## config.mk

```make
export PLATFORM = asap7
export DESIGN_NAME = l2_mem_bridge
export DESIGN_NICKNAME = d
export VERILOG_FILES = /design/src/rtl/l2_mem_bridge.sv
export SDC_FILE = /design/constraint.sdc
export NUM_CORES = 2
export LEC_CHECK = 0
export ABC_AREA = 1
export BUFFER_PORTS_ARGS = -buffer_cell BUFx2_ASAP7_75t_R
export CAP_MARGIN = 5
export CELL_PAD_IN_SITES_DETAIL_PLACEMENT = 1
export CELL_PAD_IN_SITES_GLOBAL_PLACEMENT = 2
export CORE_ASPECT_RATIO = 1.75
export CORE_UTILIZATION = 43
export CORNER = TC
export CTS_CLUSTER_SIZE = 16
export DETAILED_ROUTE_END_ITERATION = 16
export GPL_ROUTABILITY_DRIVEN = 0
export PLACE_DENSITY = 0.95
export SLEW_MARGIN = 20
export SYNTH_ARGS = -nofsm -noshare
export SYNTH_HDL_FRONTEND = slang
export SYNTH_SLANG_ARGS = --single-unit
```

## constraint.sdc

```tcl
# times in ps, capacitances in fF
create_clock -name clk -period 700 [get_ports clk]
set_clock_uncertainty 10 [all_clocks]
set_input_delay 35 -clock clk [delete_from_list [all_inputs] [get_ports clk]]
set_output_delay 35 -clock clk [all_outputs]
set_load 1 [all_outputs]
```

## src/rtl/l2_mem_bridge.sv

```systemverilog
// l2_mem_bridge: serialises 512-bit L2 fills/writebacks into 16 x 32-bit
// beats on a valid/ready memory bus and returns the assembled fill line.
//
// Ports:
//   clk, nrst                      clock, async active-low reset
//   read_L2_MEM / write_L2_MEM     fill / writeback request levels
//   index/tag/write_tag/write_data line request from L2
//   ready_MEM_L2                   one-cycle completion pulse
//   read_data_MEM_L2               last completed fill line
//   mem_valid/we/addr/wdata        beat request to memory
//   mem_ready/mem_rdata            beat accept / read data
//   rd_line_cnt, wr_line_cnt       line counters (L2_MEM_BRIDGE_PERF_CNT_EN only)
module l2_mem_bridge #(
    parameter int DATA_W = 32,
    parameter int LINE_W = 512
) (
    input  logic              clk,
    input  logic              nrst,
    input  logic              read_L2_MEM,
    input  logic              write_L2_MEM,
    input  logic [3:0]        index_L2_MEM,
    input  logic [21:0]       tag_L2_MEM,
    input  logic [21:0]       write_tag_L2_MEM,
    input  logic [LINE_W-1:0] write_data_L2_MEM,
    output logic              ready_MEM_L2,
    output logic [LINE_W-1:0] read_data_MEM_L2,
    output logic              mem_valid,
    output logic              mem_we,
    output logic [31:0]       mem_addr,
    output logic [DATA_W-1:0] mem_wdata,
    input  logic              mem_ready,
    input  logic [DATA_W-1:0] mem_rdata
`ifdef L2_MEM_BRIDGE_PERF_CNT_EN
    ,
    output logic [15:0]       rd_line_cnt,
    output logic [15:0]       wr_line_cnt
`endif
);

    localparam int BEATS = LINE_W / DATA_W;
    localparam logic [3:0] LAST = 4'(BEATS - 1);

    typedef enum logic [1:0] {IDLE, WR, RD, DONE} state_t;

    state_t             state, state_nxt;
    logic [3:0]         beat;
    logic [25:0]        wr_addr;
    logic [25:0]        rd_addr;
    logic [LINE_W-1:0]  wbuf;
    logic [LINE_W-1:0]  fbuf;
    logic               rd_pend;
    logic               last_beat;

    assign last_beat = mem_ready && (beat == LAST);

    always_ff @(posedge clk or negedge nrst) begin
        if (!nrst) state <= IDLE;
        else       state <= state_nxt;
    end

    always_comb begin
        state_nxt = state;
        unique case (state)
            IDLE: begin
                if (write_L2_MEM)     state_nxt = WR;
                else if (read_L2_MEM) state_nxt = RD;
            end
            WR:   if (last_beat) state_nxt = rd_pend ? RD : DONE;
            RD:   if (last_beat) state_nxt = DONE;
            DONE: state_nxt = IDLE;
            default: state_nxt = IDLE;
        endcase
    end

    always_comb begin
        mem_valid    = 1'b0;
        mem_we       = 1'b0;
        mem_addr     = '0;
        mem_wdata    = '0;
        ready_MEM_L2 = 1'b0;
        unique case (state)
            WR: begin
                mem_valid = 1'b1;
                mem_we    = 1'b1;
                mem_addr  = {wr_addr, beat, 2'b00};
                mem_wdata = wbuf[int'(beat) * DATA_W +: DATA_W];
            end
            RD: begin
                mem_valid = 1'b1;
                mem_addr  = {rd_addr, beat, 2'b00};
            end
            DONE:    ready_MEM_L2 = 1'b1;
            default: ;
        endcase
    end

    // Beat counter wraps 15 -> 0, which also clears it between phases.
    always_ff @(posedge clk or negedge nrst) begin
        if (!nrst) begin
            beat             <= '0;
            wr_addr          <= '0;
            rd_addr          <= '0;
            wbuf             <= '0;
            fbuf             <= '0;
            rd_pend          <= 1'b0;
            read_data_MEM_L2 <= '0;
        end else begin
            unique case (state)
                IDLE: begin
                    beat <= '0;
                    if (write_L2_MEM || read_L2_MEM) begin
                        wr_addr <= {write_tag_L2_MEM, index_L2_MEM};
                        rd_addr <= {tag_L2_MEM, index_L2_MEM};
                        wbuf    <= write_data_L2_MEM;
                        rd_pend <= read_L2_MEM;
                    end
                end
                WR: if (mem_ready) beat <= beat + 4'd1;
                RD: begin
                    if (mem_ready) begin
                        fbuf[int'(beat) * DATA_W +: DATA_W] <= mem_rdata;
                        beat <= beat + 4'd1;
                        // Top word arrives last; publish the whole line now.
                        if (beat == LAST)
                            read_data_MEM_L2 <=
                                {mem_rdata, fbuf[LINE_W-DATA_W-1:0]};
                    end
                end
                default: ;
            endcase
        end
    end

`ifdef L2_MEM_BRIDGE_PERF_CNT_EN
    always_ff @(posedge clk or negedge nrst) begin
        if (!nrst) begin
            rd_line_cnt <= '0;
            wr_line_cnt <= '0;
        end else begin
            if (state == RD && last_beat && rd_line_cnt != 16'hFFFF)
                rd_line_cnt <= rd_line_cnt + 16'd1;
            if (state == WR && last_beat && wr_line_cnt != 16'hFFFF)
                wr_line_cnt <= wr_line_cnt + 16'd1;
        end
    end
`endif

endmodule
```

## asap7_excerpts/config.mk

```make
# Excerpt of asap7/config.mk
# The design's config.mk overrides what is set with ?=.
export DONT_USE_CELLS          = *x1p*_ASAP7* *xp*_ASAP7*
export DONT_USE_CELLS          += SDF* ICG*
export IO_PLACER_H             ?= M4
export IO_PLACER_V             ?= M5
export PLACE_DENSITY ?= 0.60
export MIN_ROUTING_LAYER       ?= M2
export MIN_CLK_ROUTING_LAYER   ?= M4
export MAX_ROUTING_LAYER       ?= M7
```

## asap7_excerpts/tech.lef

```lef
# Excerpt of asap7/lef/asap7_tech_1x_201209.lef
LAYER M2
  TYPE ROUTING ;
  DIRECTION HORIZONTAL ;
  WIDTH 0.018 ;
  PITCH 0.045 0.036 ;
END M2
LAYER M3
  TYPE ROUTING ;
  DIRECTION VERTICAL ;
  PITCH 0.036 ;
  WIDTH 0.018 ;
END M3
LAYER M4
  TYPE ROUTING ;
  DIRECTION HORIZONTAL ;
  PITCH 0.048 ;
  WIDTH 0.024 ;
END M4
LAYER M5
  TYPE ROUTING ;
  DIRECTION VERTICAL ;
  PITCH 0.048 ;
  WIDTH 0.024 ;
END M5
LAYER M6
  TYPE ROUTING ;
  DIRECTION HORIZONTAL ;
  PITCH 0.064 ;
  WIDTH 0.032 ;
END M6
LAYER M7
  TYPE ROUTING ;
  DIRECTION VERTICAL ;
  PITCH 0.064 ;
  WIDTH 0.032 ;
  TYPE ROUTING ;
  DIRECTION VERTICAL ;
END M7
# Excerpt of asap7/lef/asap7sc7p5t_28_R_1x_220121a.lef
SITE asap7sc7p5t
  CLASS CORE ;
  SIZE 0.054 BY 0.270 ;
END asap7sc7p5t
```

## asap7_excerpts/setRC.tcl

```tcl
# Excerpt of asap7/setRC.tcl
# kohm/um and fF/um, for estimates until the routed wires are extracted.
set_layer_rc -layer M2 -resistance 4.62311E-02 -capacitance 1.84542E-01
set_layer_rc -layer M3 -resistance 3.63251E-02 -capacitance 1.53955E-01
set_layer_rc -layer M4 -resistance 2.03083E-02 -capacitance 1.89434E-01
set_layer_rc -layer M5 -resistance 1.93005E-02 -capacitance 1.71593E-01
set_layer_rc -layer M6 -resistance 1.18619E-02 -capacitance 1.76146E-01
set_layer_rc -layer M7 -resistance 1.25311E-02 -capacitance 1.47030E-01
set_wire_rc -signal -resistance 3.23151E-02 -capacitance 1.73323E-01
set_wire_rc -clock -resistance 5.13971E-02 -capacitance 1.44549E-01
```

## asap7_excerpts/cells.lib

```liberty
/* An excerpt, not the whole library; the values are those that the flow read. It holds, for a
   selection of cell families, the type with the most total area after synthesis. It also covers
   part of the worst setup path after synthesis. Some of that path's arcs have their delay table, in
   full. The other tables are samples, cut to their first index points. All files have the units and
   conditions of the first. Other cells, attributes and tables are omitted. */
/* asap7/lib/NLDM/asap7sc7p5t_AO_RVT_TT_nldm_211120.lib.gz */
library (asap7sc7p5t_AO_RVT_TT_nldm_211120) {
  delay_model : table_lookup;
  capacitive_load_unit (1,ff);
  leakage_power_unit : "1pW";
  time_unit : "1ps";
  voltage_unit : "1V";
  input_threshold_pct_fall : 50;
  input_threshold_pct_rise : 50;
  nom_temperature : 25;
  nom_voltage : 0.7;
  output_threshold_pct_fall : 50;
  output_threshold_pct_rise : 50;
  slew_lower_threshold_pct_fall : 10;
  slew_lower_threshold_pct_rise : 10;
  slew_upper_threshold_pct_fall : 90;
  slew_upper_threshold_pct_rise : 90;
  operating_conditions (PVT_0P7V_25C) {
    process : 1;
    temperature : 25;
    voltage : 0.7;
  }
  lu_table_template (delay_template_7x7_x1) {
    variable_1 : input_net_transition;
    variable_2 : total_output_net_capacitance;
  }
  cell (AO21x1_ASAP7_75t_R) {
    area : 0.08748;
    leakage_power () {
      value : 121.333;
    }
    pin (Y) {
      direction : output;
      function : "(A1 * A2) + (B)";
      max_capacitance : 46.08;
    }
    pin (A1) {
      direction : input;
      capacitance : 0.556025;
    }
    pin (A2) {
      direction : input;
      capacitance : 0.57002;
    }
    pin (B) {
      direction : input;
      capacitance : 0.570737;
    }
  }
  cell (AOI21x1_ASAP7_75t_R) {
    area : 0.11664;
    pin (Y) {
      direction : output;
      function : "(!A1 * !B) + (!A2 * !B)";
      max_capacitance : 23.04;
      timing () {
        related_pin : "A2";
        timing_sense : negative_unate;
        timing_type : combinational;
        cell_rise (delay_template_7x7_x1) {
          index_1 ("5, 10, 20, 40, 80, 160, 320");
          index_2 ("0.36, 0.72, 1.44, 2.88, 5.76, 11.52, 23.04");
          values ( \
            "8.81627, 10.2534, 13.0825, 18.6841, 29.846, 52.1161, 96.6249", \
            "10.205, 11.6247, 14.4887, 20.0967, 31.2791, 53.5571, 98.0454", \
            "12.4691, 14.1163, 17.1697, 22.8172, 33.9947, 56.2696, 100.784", \
            "15.6743, 17.6764, 21.3561, 27.8388, 39.3208, 61.6117, 106.311", \
            "20.0445, 22.7222, 27.3163, 35.4464, 48.9634, 72.4076, 117.14", \
            "26.1347, 29.6034, 35.6474, 46.218, 63.007, 91.2883, 138.723", \
            "35.3782, 39.8761, 47.9934, 61.3944, 83.2175, 118.549, 175.997" \
          );
        }
      }
    }
    pin (A1) {
      direction : input;
      capacitance : 1.11252;
    }
    pin (A2) {
      direction : input;
      capacitance : 0.963289;
    }
    pin (B) {
      direction : input;
      capacitance : 1.13437;
    }
  }
}
/* asap7/lib/NLDM/asap7sc7p5t_INVBUF_RVT_TT_nldm_220122.lib.gz */
library (asap7sc7p5t_INVBUF_RVT_TT_nldm_211120) {
  lu_table_template (delay_template_7x7_x1) {
    variable_1 : input_net_transition;
    variable_2 : total_output_net_capacitance;
  }
  cell (BUFx2_ASAP7_75t_R) {
    area : 0.0729;
    pin (Y) {
      direction : output;
      function : "A";
      max_capacitance : 92.16;
      timing () {
        related_pin : "A";
        timing_sense : positive_unate;
        timing_type : combinational;
        cell_fall (delay_template_7x7_x1) {
          index_1 ("5, 10, 20, 40, 80, 160, 320");
          index_2 ("1.44, 2.88, 5.76, 11.52, 23.04, 46.08, 92.16");
          values ( \
            "18.469, 21.5177, 26.7805, 36.4587, 55.2937, 92.8053, 167.651", \
            "20.1543, 23.2247, 28.4881, 38.1668, 57.0363, 94.5265, 169.396", \
            "23.8343, 26.8191, 32.0155, 41.7962, 60.6564, 98.2173, 173.081", \
            "30.2713, 33.4216, 38.7057, 48.4234, 67.1997, 104.667, 179.54", \
            "39.1506, 42.5447, 48.1008, 57.9234, 76.8625, 114.324, 189.127", \
            "51.4428, 55.2048, 61.1634, 71.2342, 90.1515, 127.804, 202.553", \
            "67.8243, 72.1925, 78.8022, 89.4095, 108.375, 145.638, 220.33" \
          );
        }
      }
    }
    pin (A) {
      direction : input;
      capacitance : 0.534279;
    }
  }
  cell (INVx1_ASAP7_75t_R) {
    area : 0.04374;
    leakage_power () {
      value : 51.1588;
    }
    pin (Y) {
      direction : output;
      function : "!A";
      max_capacitance : 46.08;
    }
    pin (A) {
      direction : input;
      capacitance : 0.619928;
    }
  }
}
/* asap7/lib/NLDM/asap7sc7p5t_OA_RVT_TT_nldm_211120.lib.gz */
library (asap7sc7p5t_OA_RVT_TT_nldm_211120) {
  cell (OAI21x1_ASAP7_75t_R) {
    area : 0.11664;
    leakage_power () {
      value : 140.085;
    }
    pin (Y) {
      direction : output;
      function : "(!A1 * !A2) + (!B)";
      max_capacitance : 46.08;
    }
    pin (A1) {
      direction : input;
      capacitance : 1.1124;
    }
    pin (A2) {
      direction : input;
      capacitance : 0.952497;
    }
    pin (B) {
      direction : input;
      capacitance : 1.25069;
    }
  }
}
/* asap7/lib/NLDM/asap7sc7p5t_SEQ_RVT_TT_nldm_220123.lib */
library (asap7sc7p5t_SEQ_RVT_TT_nldm_220123) {
  power_lut_template (passive_power_template_7x1) {
    variable_1 : input_transition_time;
  }
  cell (DFFASRHQNx1_ASAP7_75t_R) {
    area : 0.37908;
    leakage_power () {
      value : 288.555;
    }
    pin (QN) {
      direction : output;
      function : "IQN";
      max_capacitance : 46.08;
    }
    pin (CLK) {
      direction : input;
      capacitance : 0.462899;
      internal_power () {
        when : "(!D * !RESETN * !SETN * !QN)";
        rise_power (passive_power_template_7x1) {
          index_1 ("5, 10");
          values ( \
            "0.267014, 0.264108" \
          );
        }
      }
    }
    pin (D) {
      direction : input;
      capacitance : 0.561679;
    }
    pin (RESETN) {
      direction : input;
      capacitance : 0.73979;
    }
    pin (SETN) {
      direction : input;
      capacitance : 1.07945;
    }
    ff (IQN,IQNN) {
      clear : "!SETN";
      clocked_on : "CLK";
      next_state : "!D";
      preset : "!RESETN";
    }
  }
}
/* asap7/lib/NLDM/asap7sc7p5t_SIMPLE_RVT_TT_nldm_211120.lib.gz */
library (asap7sc7p5t_SIMPLE_RVT_TT_nldm_211120) {
  cell (NOR2x1_ASAP7_75t_R) {
    area : 0.08748;
    leakage_power () {
      value : 82.0628;
    }
    pin (Y) {
      direction : output;
      function : "(!A * !B)";
      max_capacitance : 46.08;
    }
    pin (A) {
      direction : input;
      capacitance : 1.00136;
    }
    pin (B) {
      direction : input;
      capacitance : 1.01718;
    }
  }
}
```

Yosys cells after proc, flatten, opt, wreduce, memory -nomap -nowiden
Index checks and enable logic that the tools add are counted.
{"block": "op_classes", "addsub": 2, "n_eq_ne": 8, "n_shift": 3, "muxes": 14, "reduce_logical": 10}
{"op": "$bwmux W512", "count": 1}
{"op": "$shift A32 B33 Y512 const A", "count": 1}
{"op": "$shiftx A32 B33 Y512", "count": 1}
{"op": "$shiftx A512 B10 Y32", "count": 1}
{"op": "$pmux W32 S2", "count": 1}
{"op": "$neg A9 Y33", "count": 1}
{"op": "$mux W32", "count": 1}
{"op": "$mux W2", "count": 4}
{"op": "$pmux W2 S4", "count": 1}
{"op": "$pmux W4 S2", "count": 1}
{"op": "$reduce_and A2 Y1", "count": 3}
{"op": "$reduce_and A3 Y1", "count": 2}
{"op": "$add A4 B1 Y4 const B", "count": 1}
{"op": "$eq A2 B2 Y1 const B", "count": 2}
{"op": "$eq A4 B4 Y1 const B", "count": 1}
{"op": "$mux W1", "count": 4}
{"op": "$mux W4", "count": 1}
{"op": "$ne A2 B2 Y1 const B", "count": 2}
{"op": "$ne A3 B3 Y1 const B", "count": 1}
{"op": "$eq A2 B1 Y1 const B", "count": 1}
{"op": "$logic_not A2 Y1", "count": 1}
{"op": "$ne A2 B1 Y1 const B", "count": 1}
{"op": "$reduce_bool A2 Y1", "count": 1}
{"op": "$reduce_or A2 Y1", "count": 1}
{"op": "other kinds (2)", "count": 2}
{"block": "word_totals", "ff_bits": 1595, "in_bits": 597, "out_inout_bits": 579}

Logic depth before layout (Yosys ltp)
{"block": "logic_depth", "ltp_word": 4, "ltp_mapped": 10, "ltp_nobuf": 8}

Worst setup path after synthesis
Ideal clock, no wire load.
{"block": "synth_timing", "path_kind": "register -> output", "from": "register beat[1]", "to": "output mem_wdata[12]", "arrival_ps": 276.3, "slack_ps": 378.7, "stages_incl_launch_ff": 10, "n_path_buf": 4, "path_cell_list": "DFFASRHQNx1 -> BUFx2 -> INVx1 -> BUFx2 -> BUFx2 -> BUFx2 -> OAI21x1 -> AOI21x1 -> OAI21x1 -> AOI21x1"}
{"block": "synth_between", "elab_chain_len": 2}
{"item": "start, declared", "line": "46", "text": "logic [3:0] beat;"}
{"item": "start signal, assigned", "line": "118", "text": "WR: if (mem_ready) beat <= beat + 4'd1;"}
{"item": "start signal, assigned", "line": "122", "text": "beat <= beat + 4'd1;"}
{"item": "$shiftx A512 B10 Y32", "line": "86", "text": "mem_wdata = wbuf[int'(beat) * DATA_W +: DATA_W];"}
{"item": "$mux W32", "line": "81", "text": "unique case (state)"}
{"item": "end, declared", "line": "30", "text": "output logic [DATA_W-1:0] mem_wdata,"}
No other way between the ends.

Worst setup path after layout
{"block": "layout_timing", "from": "register beat[3]", "to": "output mem_wdata[20]"}
Same word-level chain as after synthesis.

The excerpt's cells in the synthesized netlist
{"cell": "DFFASRHQNx1", "count": 1559, "area_um2": 590.986}
{"cell": "NOR2x1", "count": 1800, "area_um2": 157.464}
{"cell": "AO21x1", "count": 1310, "area_um2": 114.599}
{"cell": "OAI21x1", "count": 443, "area_um2": 51.672}
{"cell": "INVx1", "count": 651, "area_um2": 28.475}
{"cell": "BUFx2", "count": 371, "area_um2": 27.046}
{"cell": "AOI21x1", "count": 162, "area_um2": 18.896}
{"cell": "types not in the excerpt (22)", "count": 667, "area_um2": 65.275}
{"cell": "all cells", "count": 6963, "area_um2": 1054.411}

Slew, load and delay along the worst setup path after synthesis
Ideal clock, no wire load.
{"block": "synth_launch", "path_kind": "register -> output", "launch_clk_at_ps": 0.0}
{"cell": "DFFASRHQNx1", "arc": "CLK->QN", "edges": "rise->fall", "in_slew_ps": 0.0, "fanout": 1, "load_fF": 0.53, "cell_delay_ps": 49.1}
{"cell": "BUFx2", "arc": "A->Y", "edges": "fall->fall", "in_slew_ps": 19.5, "fanout": 6, "load_fF": 4.64, "cell_delay_ps": 29.8}
{"cell": "INVx1", "arc": "A->Y", "edges": "fall->rise", "in_slew_ps": 20.1, "fanout": 4, "load_fF": 2.66, "cell_delay_ps": 20.3}
{"cell": "BUFx2", "arc": "A->Y", "edges": "rise->rise", "in_slew_ps": 27.4, "fanout": 10, "load_fF": 5.35, "cell_delay_ps": 32.7}
{"cell": "BUFx2", "arc": "A->Y", "edges": "rise->rise", "in_slew_ps": 27.4, "fanout": 10, "load_fF": 5.79, "cell_delay_ps": 33.7}
{"cell": "BUFx2", "arc": "A->Y", "edges": "rise->rise", "in_slew_ps": 29.3, "fanout": 10, "load_fF": 12.49, "cell_delay_ps": 47.6}
{"cell": "OAI21x1", "arc": "B->Y", "edges": "rise->fall", "in_slew_ps": 58.1, "fanout": 1, "load_fF": 0.96, "cell_delay_ps": 19.4}
{"cell": "AOI21x1", "arc": "A2->Y", "edges": "fall->rise", "in_slew_ps": 21.5, "fanout": 1, "load_fF": 1.11, "cell_delay_ps": 16.1}
{"cell": "OAI21x1", "arc": "A1->Y", "edges": "rise->fall", "in_slew_ps": 25.0, "fanout": 1, "load_fF": 0.96, "cell_delay_ps": 12.0}
{"cell": "AOI21x1", "arc": "A2->Y", "edges": "fall->rise", "in_slew_ps": 21.6, "fanout": 1, "load_fF": 1.00, "cell_delay_ps": 15.6}
{"block": "synth_capture", "arrival_ps": 276.3, "required_time_ps": 655.0, "slack_ps": 378.7}

==> impl_metrics.tcl <==
set metrics [dict create \
    clk_latency_ps 117 \
    routed_wl_um 49200 \
    die_w_um 39.4 \
    hpwl_um 26200 \
    post-route-period-util_pct 97.3 \
    num_io_pins 1176 \
    maxSlewViolCount 82 \
    grt_max_degree 162 \
    row_count 242 \
    grt_pass1_wl_um 57900 \
    cts.sinks 1559 \
    netlist_top_cells_count "1800 x NOR2x1, 1559 x DFFASRHQNx1, 1310 x AO21x1" \
    tightestPinTransition_ps 380 \
    synth_area_leaders "DFFASRHQNx1 56%, NOR2x1 15%, AO21x1 11%, OAI21x1 4.9%, INVx1 2.7%" \
    status "complete, but fails checks" \
    r2r_start "state[1]" \
    critical_path_class "reg -> out" \
    hold_class "in -> reg" \
    root_buffer "BUFx16f" \
    cp.arrival_ps 636 \
    yosysTopAreaCellShare_pct 56.0 \
    clockBufferDepth 3 \
    slew_headroom_pct -18.9 \
    numPortBuffers 1173 \
    layout-drive-gt1-share_pct 35.9 \
    regArea_um2 591 \
    die_h_um 67.5 \
    async_flop_share_pct 100 \
    cp_max_fo 38 \
    start_util_pct 43.2 \
    crit_start "beat[3]" \
    synth.most_common_cell "NOR2x1" \
    dr_total_vias 101548 \
    maxCapViolations 0 \
    finalCriticalPeriod_ps 681 \
    grt.overflow.total 0 \
    powerDensity_nw_per_um2 8200 \
    viasPerCell 7.87 \
    drc 0 \
    max_freq_ghz 1.47 \
    syn2layout_area_growth_pct 38.8 \
    cp.required_ps 655 \
    cts_htree_levels 3 \
    setup_viol 0 \
    cts_resized 0 \
    tns_ps 0 \
    ir_drop_v 0.00373 \
    synth_top_cell_by_area "DFFASRHQNx1" \
    clkSlewWorstSetupHoldPaths_ps 15 \
    ff2ff_setup_slack_ps 65 \
    rr_worst_depth 7 \
    coreArea_um2 2440 \
    first_global_vias 80842 \
    design.die.area_um2 2660 \
    numCtsBuffers 107 \
    netlist_instances 6963 \
    synth_seq_cells 1559 \
    postSynthAreaPerCell_um2 0.151 \
    ys.flop_type "DFFASRHQNx1" \
    fin_nets 12884 \
    reg2reg_to "wr_addr[19]" \
    tritoncts "built" \
    endpoint "mem_wdata[20]" \
    cp-end-kind "output port" \
    yosysWarnings 1 \
    fillers 17992 \
    dr.pass1.iters 5 \
    antenna_cells 0 \
    ys_seq_area_share_pct 56.0 \
    track_usage_pct 18.2 \
    rsz0062_at_grt "false" \
    multiInputGateArea_um2 398 \
    wl_per_cell_um 3.81 \
    violations "max-slew violations" \
    total_power_mw 12.0 \
    drt.antenna.violating_nets 0 \
    p_leak_nw 1080 \
    synth.distinct_cells 29 \
    drt_iter0_drc 3279 \
    startpoint_type "flop" \
    hold_viol_final 0 \
    synth_area_um2 1050 \
]
-- worst min-delay path by stage --
stage / endpoint / depth (start not counted) / slack [ps] / start
final: wbuf[198] / 6 / 1 / write_data_L2_MEM[198]
after global routing: wbuf[198] / 6 / -8 / write_data_L2_MEM[198]
after CTS: wbuf[455] / 5 / -48 / write_data_L2_MEM[455]
after detailed placement: fbuf[66] / 1 / 48 / fbuf[66]
after global placement: fbuf[66] / 1 / 48 / fbuf[66]
after floorplan: beat[0] / 0 / 4 / nrst
-- worst max-delay path, cell delays in order (launching register included) --
cell	delay (ps)
DFFASRHQNx1	77
BUFx3	79
NOR2x1	70
INVx2	120
AOI21x1	60
NOR2x1	32
AOI21x1	22
BUFx2	29
-- cells in the final DEF, fill, tap and decap left out --
| cell type | Yosys | final |
|---|---|---|
| BUFx2 | 371 | 3984 |
| NOR2x1 | 1800 | 1799 |
| DFFASRHQNx1 | 1559 | 1559 |
| TIEHIx1 | 1 | 1559 |
| AO21x1 | 1310 | 1310 |
| INVx1 | 651 | 646 |
| OAI21x1 | 443 | 443 |
| NAND2x1 | 305 | 305 |
| AOI21x1 | 162 | 162 |
| OA21x2 | 139 | 139 |
| BUFx24 | 0 | 114 |
| BUFx3 | 99 | 89 |
| OAI22x1 | 43 | 43 |
| BUFx6f | 2 | 34 |
| AND4x1 | 20 | 20 |
| NAND3x1 | 18 | 18 |
| BUFx10 | 0 | 15 |
| AND2x2 | 10 | 10 |
| AND3x1 | 7 | 7 |
| INVx2 | 3 | 6 |
| NOR2x2 | 4 | 5 |
| NAND2x2 | 5 | 5 |
| CKINVDCx20 | 0 | 4 |
| BUFx16f | 0 | 3 |
| INVx4 | 0 | 2 |
| TIELOx1 | 1 | 2 |
| INVx3 | 0 | 2 |
| NOR3x1 | 1 | 1 |
| OR4x1 | 1 | 1 |
| OR3x1 | 1 | 1 |
| OA22x2 | 1 | 1 |
| XOR2x2 | 1 | 1 |
| AO32x1 | 1 | 1 |
| INVx8 | 0 | 1 |
| BUFx8 | 0 | 1 |
-- cells by family (layout without fill, tap and decap cells) --
group / Yosys count / count (layout) / synth area share, %
compound gates: 2099 / 2099 / 19.5
xor+xnor: 1 / 1 / 0.0152
buf+inv: 1130 / 4901 / 6.17
flops: 1559 / 1559 / 56.0
other cells: 2 / 1561 / 0.00830
simple gates: 2172 / 2172 / 18.2
-- area by class of cell --
type / instances / area share, %
tie cells: 1561 / 4.66
multi-input cells: 4272 / 27.2
repair buffers: 4132 / 21.2
well taps: 606 / 1.21
clock buffers: 108 / 3.19
clock inverters: 7 / 0.171
flip-flops and latches: 1559 / 40.4
inverters: 654 / 1.97
-- routing by layer --
layer	wire length, µm	track usage, %	up-vias
M3	22600	36.9	13845
M5	3330	6.04	178
M7	0	0	-
M6	162	0.0646	0
M1	-	-	31062
M4	10400	8.43	1805
M2	12700	38.3	54658
-- report_power, final --
group          internal (mW)  switching (mW)
clock                   1.53            1.02
sequential              3.46           0.900
combinational           2.19            2.90
-- flip-flops by register name (all words and copies together) (netlist names) --
register and count:
read_data_MEM_L2 512, state 2, wbuf 512, wr_addr 26
beat 4, rd_addr 22, rd_pend 1, fbuf 480
-- metrics by stage --
stage / utilization, % / hold slack [ps] / std cells / area [µm²] / worst slack, ps
floorplan: - / 3.84 / 8522 / 1120 / 379
global placement: 49.4 / 48.1 / 9962 / 1210 / 181
detailed placement: 49.4 / 48.4 / 9966 / 1210 / 170
CTS: 57.5 / -48.4 / 12100 / 1400 / 23.7
global route: 60.0 / -7.85 / 12899 / 1460 / 12.0
finish: 60.0 / 1.28 / 12899 / 1460 / 18.7
-- what timing repair did --
item	in CTS	in global routing
endpoints found under the hold margin	1284	514
setup buffers	0	0
hold buffers	2019	792
No activity file was read; power rests on OpenSTA's default activity.
